## src/rtl/muxn_stream.sv

```systemverilog
// ============================================================================
// Module      : muxn_stream
// Description : N-channel valid/ready stream mux with a single registered
//               output stage. The channel is chosen by explicit select or by
//               round-robin arbitration. Define MUXN_LAST_EN to add
//               in_last/out_last and hold the grant until a packet ends.
// Revision    : 1.0 - initial release
// ============================================================================
`default_nettype none

module muxn_stream #(
  parameter  int N        = 32,
  parameter  int CHANNELS = 4,
  localparam int SW       = $clog2(CHANNELS)
) (
  input  logic                  clk,
  input  logic                  rst_n,
  input  logic                  mode,
  input  logic [SW-1:0]         select,
  input  logic [CHANNELS*N-1:0] in_data,
  input  logic [CHANNELS-1:0]   in_valid,
  output logic [CHANNELS-1:0]   in_ready,
`ifdef MUXN_LAST_EN
  input  logic [CHANNELS-1:0]   in_last,
  output logic                  out_last,
`endif
  output logic [N-1:0]          out_data,
  output logic [SW-1:0]         out_chan,
  output logic                  out_valid,
  input  logic                  out_ready
);

  localparam logic [SW-1:0] c_rr_init = SW'(CHANNELS - 1);

  logic          r_out_valid;
  logic [N-1:0]  r_out_data;
  logic [SW-1:0] r_out_chan;
  logic [SW-1:0] r_rr_last;

  logic          w_load;
  logic          w_any;
  logic          w_accept;
  logic [SW-1:0] w_idx;
  logic [SW-1:0] w_probe;
  logic [N-1:0]  w_sel_data;

`ifdef MUXN_LAST_EN
  localparam logic [0:0] S_IDLE   = 1'b0;
  localparam logic [0:0] S_LOCKED = 1'b1;

  logic [0:0]    r_state;
  logic [SW-1:0] r_lock_chan;
  logic          r_out_last;
`endif

  assign w_load = !r_out_valid || out_ready;

  always_comb begin
    w_any   = 1'b0;
    w_idx   = '0;
    w_probe = '0;
    if (!mode) begin
      w_idx = select;
      w_any = in_valid[select];
    end else begin
      // Offset CHANNELS wraps back onto rr_last itself, so it is searched last.
      for (int k = 1; k <= CHANNELS; k++) begin
        w_probe = r_rr_last + SW'(k);
        if (!w_any && in_valid[w_probe]) begin
          w_any = 1'b1;
          w_idx = w_probe;
        end
      end
    end
`ifdef MUXN_LAST_EN
    if (r_state == S_LOCKED) begin
      w_idx = r_lock_chan;
      w_any = in_valid[r_lock_chan];
    end
`endif
  end

  always_comb begin
    w_sel_data = '0;
    for (int i = 0; i < CHANNELS; i++) begin
      if (w_idx == SW'(i)) begin
        w_sel_data = in_data[i*N +: N];
      end
    end
  end

  assign w_accept = w_load && w_any;

  // Gating with rst_n keeps ready low while reset is held, even though load=1.
  for (genvar i = 0; i < CHANNELS; i++) begin : g_ready
    assign in_ready[i] = rst_n && w_accept && (w_idx == SW'(i));
  end

  always_ff @(posedge clk or negedge rst_n) begin
    if (!rst_n) begin
      r_out_valid <= 1'b0;
      r_out_data  <= '0;
      r_out_chan  <= '0;
      r_rr_last   <= c_rr_init;
    end else if (w_load) begin
      r_out_valid <= w_any;
      if (w_any) begin
        r_out_data <= w_sel_data;
        r_out_chan <= w_idx;
        if (mode) begin
          r_rr_last <= w_idx;
        end
      end
    end
  end

`ifdef MUXN_LAST_EN
  always_ff @(posedge clk or negedge rst_n) begin
    if (!rst_n) begin
      r_state     <= S_IDLE;
      r_lock_chan <= '0;
      r_out_last  <= 1'b0;
    end else if (w_accept) begin
      r_out_last <= in_last[w_idx];
      case (r_state)
        S_IDLE: begin
          if (!in_last[w_idx]) begin
            r_state     <= S_LOCKED;
            r_lock_chan <= w_idx;
          end
        end
        default: begin
          if (in_last[w_idx]) begin
            r_state <= S_IDLE;
          end
        end
      endcase
    end
  end

  assign out_last = r_out_last;
`endif

  assign out_valid = r_out_valid;
  assign out_data  = r_out_data;
  assign out_chan  = r_out_chan;

endmodule

`default_nettype wire

```

## config.mk

```make
export PLATFORM = ihp-sg13g2
export DESIGN_NAME = muxn_stream
export DESIGN_NICKNAME = d
export VERILOG_FILES = /design/src/rtl/muxn_stream.sv
export SDC_FILE = /design/constraint.sdc
export NUM_CORES = 1
export LEC_CHECK = 0
export ABC_AREA = 1
export BUFFER_PORTS_ARGS = -buffer_cell sg13g2_buf_2
export CAP_MARGIN = 30
export CELL_PAD_IN_SITES_DETAIL_PLACEMENT = 1
export CELL_PAD_IN_SITES_GLOBAL_PLACEMENT = 2
export CORE_MARGIN = 30
export CORE_UTILIZATION = 29
export CTS_CLUSTER_DIAMETER = 60
export DETAILED_ROUTE_END_ITERATION = 10
export GPL_TIMING_DRIVEN = 1
export PLACE_DENSITY_LB_ADDON = 0.3
export SLEW_MARGIN = 20
export SYNTH_ARGS = -nofsm -noshare
export SYNTH_HDL_FRONTEND = slang
export SYNTH_SLANG_ARGS = --single-unit
```

## constraint.sdc

```tcl
create_clock -name clk -period 2.2 [get_ports clk]
set_clock_uncertainty 0.05 [all_clocks]
set_input_delay 0.22 -clock clk [delete_from_list [all_inputs] [get_ports clk]]
set_output_delay 0.22 -clock clk [all_outputs]
set_load 0.005 [all_outputs]
```

# == Word-level counts from Yosys, hierarchy flattened ==
# Cells that the tools add are included.
# word_totals
output_inout_bits,39
ff_bits,37
# op_classes
eq_ne,3
magnitude_cmp,5
n_addsub,3
n_mux,27
n_reduce_logical,17
# op_table
cell,n
$mux W32,4
$lt A2 B3 Y1 const B,5
$mux W1,13
$bmux W1 S2,5
$mux W2,5
$logic_and A1 B1 Y1,9
$add A2 B2 Y2 const B,2
$eq A2 B2 Y1 const B,2
$logic_not A1 Y1,4
$reduce_and A3 Y1,1
$add A2 B1 Y2 const B,1
$eq A2 B1 Y1 const B,1
$logic_not A2 Y1,1
$reduce_and A2 Y1,1
$logic_or A1 B1 Y1,1

# == Logic depth before layout (Yosys ltp) ==
# Gate-level depths: netlist of the first run.
# depth
ltp_word,22
mapped_depth,17
ltp_nobuf,14

# == Worst setup path before layout of the first run ==
# No wires, ideal clock.
# synth_timing
kind,register to output
startpoint,reg r_rr_last[0]
endpoint,out in_ready[0]
n_path_buf,3
path_stages_with_launch,15
t_required_ns,1.930
slack_ns,0.797
arrival_ns,1.133
path_cell_list,dfrbpq_1 -> buf_16 -> inv_8 -> nand2_1 -> nand2_2 -> nand2_2 -> nand2_1 -> nor2b_2 -> a21oi_1 -> nand2_1 -> nand2_2 -> buf_8 -> nor2_2 -> buf_8 -> nor2b_1
# synth_between
elab_chain_len,20
# synth_lines
item,line,text
"start, declared",38,logic [SW-1:0] r_rr_last;
"start signal, assigned",104,r_rr_last <= c_rr_init;
"start signal, assigned",111,r_rr_last <= w_idx;
$add A2 B1 Y2,68,w_probe = r_rr_last + SW'(k);
$bmux W1 S2,69,if (!w_any && in_valid[w_probe]) begin
$mux W1 (not written as such),69,
$mux W1,69,
$mux W1,62,if (!mode) begin
$logic_not A1 Y1,69,
$logic_and A1 B1 Y1,69,
$mux W1,69,
[4 not listed],n/a,
$mux W1,62,
$logic_not A1 Y1,69,
$logic_and A1 B1 Y1,69,
$mux W1,69,
$mux W1,62,
$logic_and A1 B1 Y1,92,assign w_accept = w_load && w_any;
$logic_and A1 B1 Y1,96,assign in_ready[i] = rst_n && w_accept && (w_idx == SW'(i));
$logic_and A1 B1 Y1 *,96,
"end, declared",22,"output logic [CHANNELS-1:0] in_ready,"
# Mark *: on every way between the ends. The rest lies on a longest branch, timed or not. The select of a mux whose other input is x is not followed.

# == Worst setup path in the final report of the first run ==
# layout_timing
startpoint,reg r_rr_last[0]
endpoint,out in_ready[2]
# The elaborated chain is that of the path after synthesis.

==> results of run 1 <==
[final timing paths]
kind	start	endpoint	cells past startpoint
min in group asynchronous	rst_n	out_data[19]	1
worst min register to register	out_chan[0]	out_chan[0]	2
worst min-delay path	out_ready	out_valid	3
max in group asynchronous	rst_n	out_data[1]	3
worst max-delay path	r_rr_last[0]	in_ready[2]	11
worst max register to register	r_rr_last[0]	out_data[12]	16
[cell usage after synthesis (all sizes together)]
cell type and n:
nor2b 81, nand3 113, nor2 32, inv 9, dfrbpq 37, xnor2 1, a21oi 27, nand4 1
nand2b 34, o21ai 6, buf 31, nand2 64, xor2 1
[where the power goes]
group,internal [mW],switching (mW)
Combinational,0.931,1.14
Sequential,1.36,0.118
Clock,0.305,0.203
Total,2.59,1.46
[critical path, stage by stage (launching register included)]
cell and delay (ns):
dfrbpq_1 0.27, buf_1 0.20, nand2_1 0.11, a21oi_1 0.10
nor2_1 0.07, nand2_1 0.07, nand3_1 0.09, nand2_1 0.06
nand2_2 0.14, nor2_2 0.15, nor2b_1 0.18, buf_2 0.12
[final cells by class]
type	instances	area (um^2)
clock inverters	3	16.33
clock buffers	9	212.3
repair buffers	233	2016
flip-flops and latches	37	1813
fillers	1500	11480
inverters	9	61.69
multi-input cells	360	3280
[stage by stage]
step / std cells / instance area (um^2) / utilization [%]
global route: 651 / 7399 / 39.20
detailed placement: 636 / 7145 / 37.85
CTS: 648 / 7374 / 39.06
finish: 651 / 7399 / 39.20
floorplan: 437 / 5608 / -
global placement: 636 / 7145 / 37.85
[per-layer routing]
| metal | vias up | GRT usage [%] |
|---|---|---|
| Metal4 | 0 | 0 |
| Metal1 | 1890 | - |
| Metal5 | - | 0 |
| Metal2 | 1604 | 16.80 |
| Metal3 | 45 | 11.67 |
[cells in the final DEF (no fill, tap or decap)]
cell type  netlist  routed
a21oi_1         18      18
a21oi_2          9       9
buf_1            7      54
buf_2           10     179
buf_8            9       9
dfrbpq_1        37      37
inv_1            8      11
inv_8            1       1
nand2_1         50      49
nand2_2         14      15
nand2b_1        34      34
nand3_1        113     113
nand4_1          1       1
nor2_1          26      26
nor2_2           6       6
nor2b_1         67      67
nor2b_2         14      14
o21ai_1          6       6
xnor2_1          1       1
xor2_1           1       1
[state kept, by name, indices dropped and copies added (netlist names)]
| register | flops |
|---|---|
| out_valid | 1 |
| r_rr_last | 2 |
| out_data | 32 |
| out_chan | 2 |
[cells by family (layout without fill, tap and decap cells)]
group                  count (synthesis)  in the layout
XOR/XNOR                               2              2
AO/OA/AOI/OAI                         33             33
AND/OR/NAND/NOR                      325            325
flip-flops                            37             37
buffers and inverters                 40            254
[repair_timing]
action	CTS	global route
hold endpoints to repair	0	0
setup buffers	0	3
setup endpoints to repair	0	2
gates resized for setup	0	1
==> results.md, run 1 <==
- Final min period: ~2 ns
- Core area: ~19,000 um^2
- Final Max Tran Viols: 0
- Setup violators final: 0
- Largest family of logic cells by synthesized area: simple AND/OR/NAND/NOR gates
- Clock Latency Late Sink: ~0.17 ns
- PortBufs: about 180
- Syn-to-layout area delta: 31.93%
- Seq cells post-synth: 37
- CTS tree: done
- Setup crit start kind: flip-flop
- Clock root cell: buf_8
- Post-Syn Instances: ~440
- Yosys cell types: 22
- Tot Pwr: 4.054 mW
- Crit path max fanout: 8
- Share of layout cells above drive strength 1: approximately 36%
- Vias per cell: roughly 5.4
- FMAX: about 500 MHz
- Max Cap Viol: 0
- Avg WL per Cell: 32.21 um
- Lkg Pwr: around 700 nW
- Post-Syn Area: ~5600 um^2
- Headroom to the max-slew limit: between 90 and 100%
- Hold buffers post-CTS: 0
- Max-fanout violation count: 0
- Placer Congestion: between 0.5 and 0.6
- Bufs on Longest Clock Path: 2
- Initial Util: between 20 and 30%
- Routed via count: 3,539
- Peak VDD IR: 0.01151 V
- Yosys warns: 1
- Pwr dens: around 550 nW/um^2
- Simple-Gate Fraction of Synth Area: about half
- TritonCTS Sinks: 37
- Tapcells: 0
- Overall routing resource usage: 6.989%
- Min Hold Slack: between 0.2 and 0.25 ns
- Worst path arrival time: between 1.5 and 2 ns
- Antenna Nets Post-Route: 0
- Mean Syn Cell Area: about 13 um^2
- Post-synth top area cell: dfrbpq_1
- Crit end category: primary output
- IO Pins: 177
- WP data required: approximately 1.9 ns
- Compound-Gate Fraction of Synth Area: approximately 6.2%
- DRC: 0
- Status: finished, final reports clean
- Mux cell area share after synthesis: 0%
- Post-layout nets: roughly 790
- Hold Crit Class: in2reg
- Worst slew pin tran: around 0.23 ns
- TritonRoute pass-1 iters: 5
- Syn nets: around 580
- Register area share after synthesis: 32.32%
- Final Hold Viols: 0
- WL Metal3: about 9700 um
- RSZ-0062 raised after global routing: no
- Die Ht: 199.1 um
- Inserted Diodes: 0
- Synth area leaders: dfrbpq_1 (32%), nand3_1 (18%), nor2b_1 (11%)
- Post-synth top area share: roughly 32%
- Antenna violations before repair: 0
- Die area: 39,630 um^2
- Final worst setup slack: around 0.20 ns
- Routed wl Metal4: roughly 160 um
- Post-Route Setup TNS: 0 ns
- Post-DP HPWL: between 15,000 and 20,000 um
- Internal reg-to-reg setup slack: between 0.2 and 0.25 ns
- Setup WS pre-CTS: roughly 0.22 ns
- Crit Path Class: reg2out
- Total CTS buffers: 9
- Top Metal Used: Metal4
- Largest net degree at the start of global routing: 9
- CTS clk-pin slew, worst paths: about 0.030 ns
- First-pass GRT wire length: around 30,000 um
- XOR/XNOR Fraction of Synth Area: less than 1%
- Gr ovfl total: 0
- Num rows: 36
- Vias in the first global route: 3,979
- Final wirelength: about 21,000 um
- Period utilization: roughly nine tenths
- Die extent in x: about 200 um
- CTS HTree Levels: 3
- Metal2 WL: between 10,000 and 15,000 um
- DRT iter0 DRCs: between 150 and 200
Note: power is estimated with default switching activity, not from simulation.
==> inputs of run 2 (changes only) <==
ABC_AREA = unset   (was 1)
==> run 2 against run 1 <==
Critical path depth fell by 3. Flip-flop and latch count did not move. Sequential share of layout area rose by 2.4 points. Area after synthesis fell by 11%. Hold slack got worse by 0.069 ns. Clock-buffer cell count did not move. Cell area fell by 8.9%. Via count fell by 23%. Worst setup slack improved by 0.12 ns. Global-route usage fell by 0.78 points. Critical path type unchanged. Largest cell class unchanged.
==> results.md, run 2 <==
- Post-synth top area share: a little over a third
- Hold Path Cell Cnt: 3
- Syn-to-layout area delta: 35.49%
- Post-DP HPWL: around 15,000 um
- Setup WS pre-CTS: around 0.26 ns
- Num rows: 34
- Slowest stage cell on the critical path: or2_1
- Final min period: roughly 1.9 ns
- CTS tree: done
- CP delay by family, top: simple AND/OR/NAND/NOR gates
- Final wirelength: approximately 17,000 um
- Final instance area: a little under 7000 um^2
- Share of layout cells above drive strength 1: 37.81%
- Dominant synthesized flop cell: dfrbpq_1
- Synth cell count leaders: nand2_1 (68), mux2_1 (66), dfrbpq_1 (37), nand2b_1 (37), nand3_1 (34)
- DRC: 0
- Post-Syn Instances: approximately 320
- Placer Congestion: between 0.5 and 0.6
- Clock Latency Late Sink: 0.22 ns
- Mean Syn Cell Area: 15.64 um^2
- Most common cell after layout, fill and taps aside: buf_2
- Overall routing resource usage: under 10%
- Crit path max fanout: 8
- Bufs on Longest Clock Path: 2
- Total CTS buffers: 9
- Crit-path max cell delay: between 0.2 and 0.3 ns
- Tapcells: 0
- Post-synth top area cell: dfrbpq_1
- Area post-placement: 6594 um^2
- Fill cell total of the finished layout: about 1,300
- Routed wl Metal4: just over 200 um
- Die Ht: roughly 190 um
- Count leader, synth: nand2_1
- Post-layout util: 40.17%
- Vias in the first global route: roughly 3,100
- WL Metal3: 7243 um
- Antenna violations before repair: 0
- Worst slew pin tran: roughly 0.35 ns
- Seq cells post-synth: 37
- Core area: 16,780 um^2
- Syn nets: between 400 and 500
- Antenna Nets Post-Route: 0
- IO Pins: between 150 and 200
- Register area share after synthesis: 36.43%
- Max-fanout violation count: 0
- Setup Fix Bufs, Post-CTS: 0
- RSZ-0062 raised after global routing: no
- Metal2 WL: slightly below 10,000 um
- CTS HTree Levels: 3
- Yosys warns: 1
- Period utilization: a little under nine tenths
- Yosys cell types: 28
- Setup violators final: 0
- Cell Chain, Critical Path: buf_1 > and2_1 > o21ai_1 > a221oi_1 > or2_1 > nand3_1 > nor2b_1 > buf_2
- Post-Syn Area: between 4000 and 5000 um^2
- Status: finished, final reports clean
- Post-Route Setup TNS: 0 ns
- Reg2reg end: out_data[20]
- Placed Instances: between 500 and 600
- FMAX: about 530 MHz
- Crit Path Class: reg2out
- Most frequent cells in the layout: buf_2 (181), nand2_1 (68), mux2_1 (66), nand2b_1 (37), dfrbpq_1 (37)
- Worst path arrival time: 1.61 ns
- Hold endpoint: out_valid
- First-pass GRT wire length: approximately 24,000 um
- Final Max Tran Viols: 0
- Inserted Diodes: 0
- Crit end category: primary output
- Hold path startpoint: out_ready
- TritonCTS Sinks: 37
- Max Cap Viol: 0
- TritonRoute pass-1 iters: 4
- Synth area leaders: dfrbpq_1 (36%), mux2_1 (24%), nand2_1 (9.9%)
- Vias per cell: between 5 and 6
- Pwr dens: 391.3 nW/um^2
- Min Hold Slack: ~0.16 ns
- Final Hold Viols: 0
- Die area: ~36,000 um^2
- Setup crit start kind: flip-flop
- Hold Crit Class: in2reg
- Avg WL per Cell: around 33 um
- Gr ovfl total: 0
- Final worst setup slack: 0.3205 ns
- WP data required: just under 2 ns
- Internal reg-to-reg setup slack: ~0.37 ns
- Peak VDD IR: between 0.007 and 0.008 V
- Lkg Pwr: between 600 and 700 nW
- DRT iter0 DRCs: around 60
- Headroom to the max-slew limit: 85.84%
- CP bufs+invs: 2
- Hold buffers post-CTS: 0
- Routed via count: between 2,000 and 3,000
- Max FFs per register: 32
- Clock root cell: buf_4
- Post-CTS Resized: 0
- PortBufs: approximately 180
- Final Non-Filler Cells: between 500 and 600
- CTS clk-pin slew, worst paths: roughly 0.04 ns
- Die extent in x: between 150 and 200 um
- Initial Util: 29.65%
- Post-layout nets: about 660
- Launch instance of the worst register-to-register path: r_rr_last[0]
- Largest net degree at the start of global routing: 9
- Worst Reg-to-Reg Cells: 10
- Tot Pwr: roughly 2.6 mW
-- run 2: cell types whose count changed in the layout (fill, tap and decap cells not counted), sizes merged, moves of 19 or more --
cell   before  now
nor2b      81    6
mux2        0   66
nand3     113   34
a21oi      27    2
nor2       32   13
buf       242  223
-- run 2: how the worst max path moves through the flow --
stage,endpoint,start,depth (start not counted)
after floorplan,in_ready[1],in_valid[3],10
after global placement,out_data[19],in_valid[3],11
after detailed placement,out_data[20],in_valid[3],11
after CTS,in_ready[0],r_rr_last[1],8
after global routing,out_data[27],r_rr_last[0],10
final,in_ready[0],r_rr_last[1],8
-- run 2: routing by layer --
layer	share of wire [%]	track usage [%]
Metal2	57	15.96
Metal5	0.0058	0
Metal4	1.2	0.2200
Metal3	42	9.382
-- run 2: cell type report --
class	instances	area [um^2]	area share, %
Clock inverter	3	16.33	0.2423
Timing Repair Buffer	214	1936	28.72
Clock buffer	9	130.6	1.938
Inverter	3	16.33	0.2423
Sequential cell	37	1813	26.89
Multi-Input combinational cell	255	2829	41.96
-- run 2: power breakdown --
group	internal (mW)	total (mW)	switching, mW
Combinational	0.563	1.01	0.442
Sequential	1.23	1.31	0.0804
Clock	0.154	0.319	0.164
-- run 2: logic make-up after synthesis --
family | after synthesis | share of synthesized area [%]
compound gates | 14 | 2.842
buf+inv | 26 | 6.711
flops | 37 | 36.43
mux | 67 | 24.84
simple gates | 174 | 29.18
-- run 2: worst min-delay path: cells and delay by family --
| family | cells | cell delay (ns) |
|---|---|---|
| buffers and inverters | 1 | 0.05 |
| AND/OR/NAND/NOR | 2 | 0.13 |
==> inputs of run 3 (changes only) <==
--- a/config.mk
+++ b/config.mk
@@ -13,3 +13,3 @@
 export CORE_UTILIZATION = 29
-export CTS_CLUSTER_DIAMETER = 60
+export CTS_CLUSTER_DIAMETER = 150
 export DETAILED_ROUTE_END_ITERATION = 10
==> constraint.sdc (replaced) <==
create_clock -name clk -period 2.2 [get_ports clk]
set_clock_uncertainty 0.05 [all_clocks]
set_input_delay 0 -clock clk [delete_from_list [all_inputs] [get_ports clk]]
set_output_delay 0 -clock clk [all_outputs]
set_load 0.005 [all_outputs]
==> run 3 against run 2 <==
Sequential share of layout area down 1.9 points. First-iteration DRC count up 85%. Non-clock buffer count up 35. Core utilization up 3.1 points. Clock-buffer cell count unchanged. Register-to-register slack worse by 0.20 ns. Clock power up 3%. Highest routed layer is now Metal4. Combinational power up 6%. Die area unchanged.
==> results.md, run 3 (synthesis gave the netlist of run 2 again) <==
- Worst slew pin tran: 0.4433 ns
- Post-layout nets: around 690
- Pwr dens: roughly 370 nW/um^2
- Final wirelength: about 18,000 um
- Clock network power share: between 10% and 20%
- Cell Chain, Critical Path: buf_2 > o21ai_1 > a22oi_1 > a221oi_1 > or2_2 > buf_8 > buf_2 > mux2_1 > dlygate4sd3_1 > nand2_1 > nand3_1
- Worst path arrival time: 2.09 ns
- CTS HTree Levels: 3
- Setup violators final: 0
- RSZ-0062 raised after global routing: no
- Gr ovfl total: 0
- Internal power: between 1.5 and 2 mW
- Die area: between 30,000 and 40,000 um^2
- DRT iter0 DRCs: roughly 110
- Antenna violations before repair: 0
- First-pass GRT wire length: 25,430 um
- DRC: 0
- Num rows: 34
- Die extent in x: roughly 190 um
- Share of layout cells above drive strength 1: between 30% and 40%
- Bufs on Longest Clock Path: 2
- FMAX: between 400 and 500 MHz
- Hold Crit Class: in2reg
- Vias per cell: approximately 5.2
- Net switching power: ~710 uW
- Max-fanout violation count: 0
- Status: finished, final reports clean
- Total CTS buffers: 9
- Min Hold Slack: just over 0.01 ns
- Clock root cell: buf_4
- Comb pwr share: 39.3%
- Overall routing resource usage: approximately 6.5%
- Antenna Nets Post-Route: 0
- Reg2reg end: out_data[19]
- IO Pins: 177
- Sw Ratio: a little over a quarter
- TritonCTS Sinks: 37
- PortBufs: between 150 and 200
- Headroom to the max-slew limit: roughly 82%
- Flop pwr share: 48.5%
- CP Capture Point: out_data[19]
- Die Ht: about 190 um
- Crit Path Class: reg2reg
- Final Max Tran Viols: 0
- Final min period: approximately 2 ns
- Tapcells: 0
- CTS clk-pin slew, worst paths: around 0.05 ns
- Internal reg-to-reg setup slack: around 0.17 ns
- Most common cell after layout, fill and taps aside: buf_2
- Peak VDD IR: about 0.0082 V
- Area post-placement: 6584 um^2
- Final Hold Viols: 0
- TritonRoute pass-1 iters: 4
- Crit-path max cell delay: between 0.3 and 0.4 ns
- Clock Latency Late Sink: approximately 0.23 ns
- Crit path max fanout: 8
- WP data required: ~2.3 ns
- Post-Route Setup TNS: 0 ns
- Routed via count: slightly below 3,000
- Tot Pwr: 2.711 mW
- Crit end category: flip-flop
- Worst Reg-to-Reg Cells: 11
- Launch instance of the worst register-to-register path: r_rr_last[1]
- Worst setup startpoint: r_rr_last[1]
- Final instance area: 7263 um^2
- CTS tree: done
- Inserted Diodes: 0
- Max Cap Viol: 0
- Max FFs per register: 32
- Post-DP HPWL: roughly 15,000 um
- Placer Congestion: 0.5839
- Most frequent cells in the layout: buf_2 (181), nand2_1 (68), mux2_1 (66), nand2b_1 (37), dfrbpq_1 (37)
- Core area: 16,780 um^2
- Lkg Pwr: 592.9 nW
- Avg WL per Cell: 32.44 um
- Syn-to-layout area delta: 45.99%
- Vias in the first global route: roughly 3,300
- Setup crit start kind: flip-flop
- Slowest stage cell on the critical path: dlygate4sd3_1
- Most frequent CP cell: buf_2
- Initial Util: about 30%
- Largest net degree at the start of global routing: 9
- Period utilization: approximately 92%
## run 3: worst min path at each step
| stage | from | to | slack (ns) | depth (start not counted) |
|---|---|---|---|---|
| 5_1_grt | in_data[50] | out_data[18] | 0.0002 | 4 |
| 2_1_floorplan | rst_n | in_ready[0] | 0.02 | 2 |
| 3_5_place_dp | rst_n | out_data[23] | 0.18 | 1 |
| 6_report | in_data[34] | out_data[2] | 0.01 | 4 |
| 4_1_cts | in_data[60] | out_data[28] | 0.0007 | 4 |
| 3_3_place_gp | out_ready | out_valid | 0.18 | 3 |
## run 3: through the flow
step	setup WS (ns)	utilization [%]	std cells
after floorplan	0.8360	-	318
after global placement	0.3154	39.24	510
after detailed placement	0.2488	39.24	510
after global routing	0.01167	43.29	556
after CTS	0.04936	42.74	549
final	0.1711	43.29	556
## run 3: layout make-up
cell class,count,area [um^2]
clock buffer,9,130.6
clock inverter,3,16.33
fill,1242,9517
inverter,3,16.33
multi-input combinational,255,2830
sequential,37,1813
timing repair buffer,249,2457
## run 3: power groups by stage
stage	Clock (mW)	Sequential (mW)	Combinational, mW
global route	0.367	1.34	1.18
global placement	0	1.32	1.02
floorplan	0	1.32	0.630
CTS	0.343	1.32	1.08
finish	0.329	1.32	1.07
detailed placement	0	1.33	1.03
## run 3: worst max-delay path: cells and delay by family, from the launching register on
kind / cells / cell delay (ns)
muxes: 1 / 0.19
DFF: 1 / 0.23
AOI/OAI and AO/OA: 3 / 0.40
and+or+nand+nor: 3 / 0.28
buffers and inverters: 4 / 0.75
## run 3: routing by layer
metal	part of all wire, %	vias up	GRT usage (%)	wire length [um]
Metal1	-	1582	-	-
Metal2	58	1309	17.14	10480
Metal3	41	14	9.629	7440
Metal4	0.67	0	0.1833	120
Metal5	0	-	0	0
## run 3: timing repair
item	CTS	global route
hold buffers	27	4
setup buffers	0	3
hold endpoints to repair	18	3
setup endpoints to repair	0	5
gates resized for setup	0	2
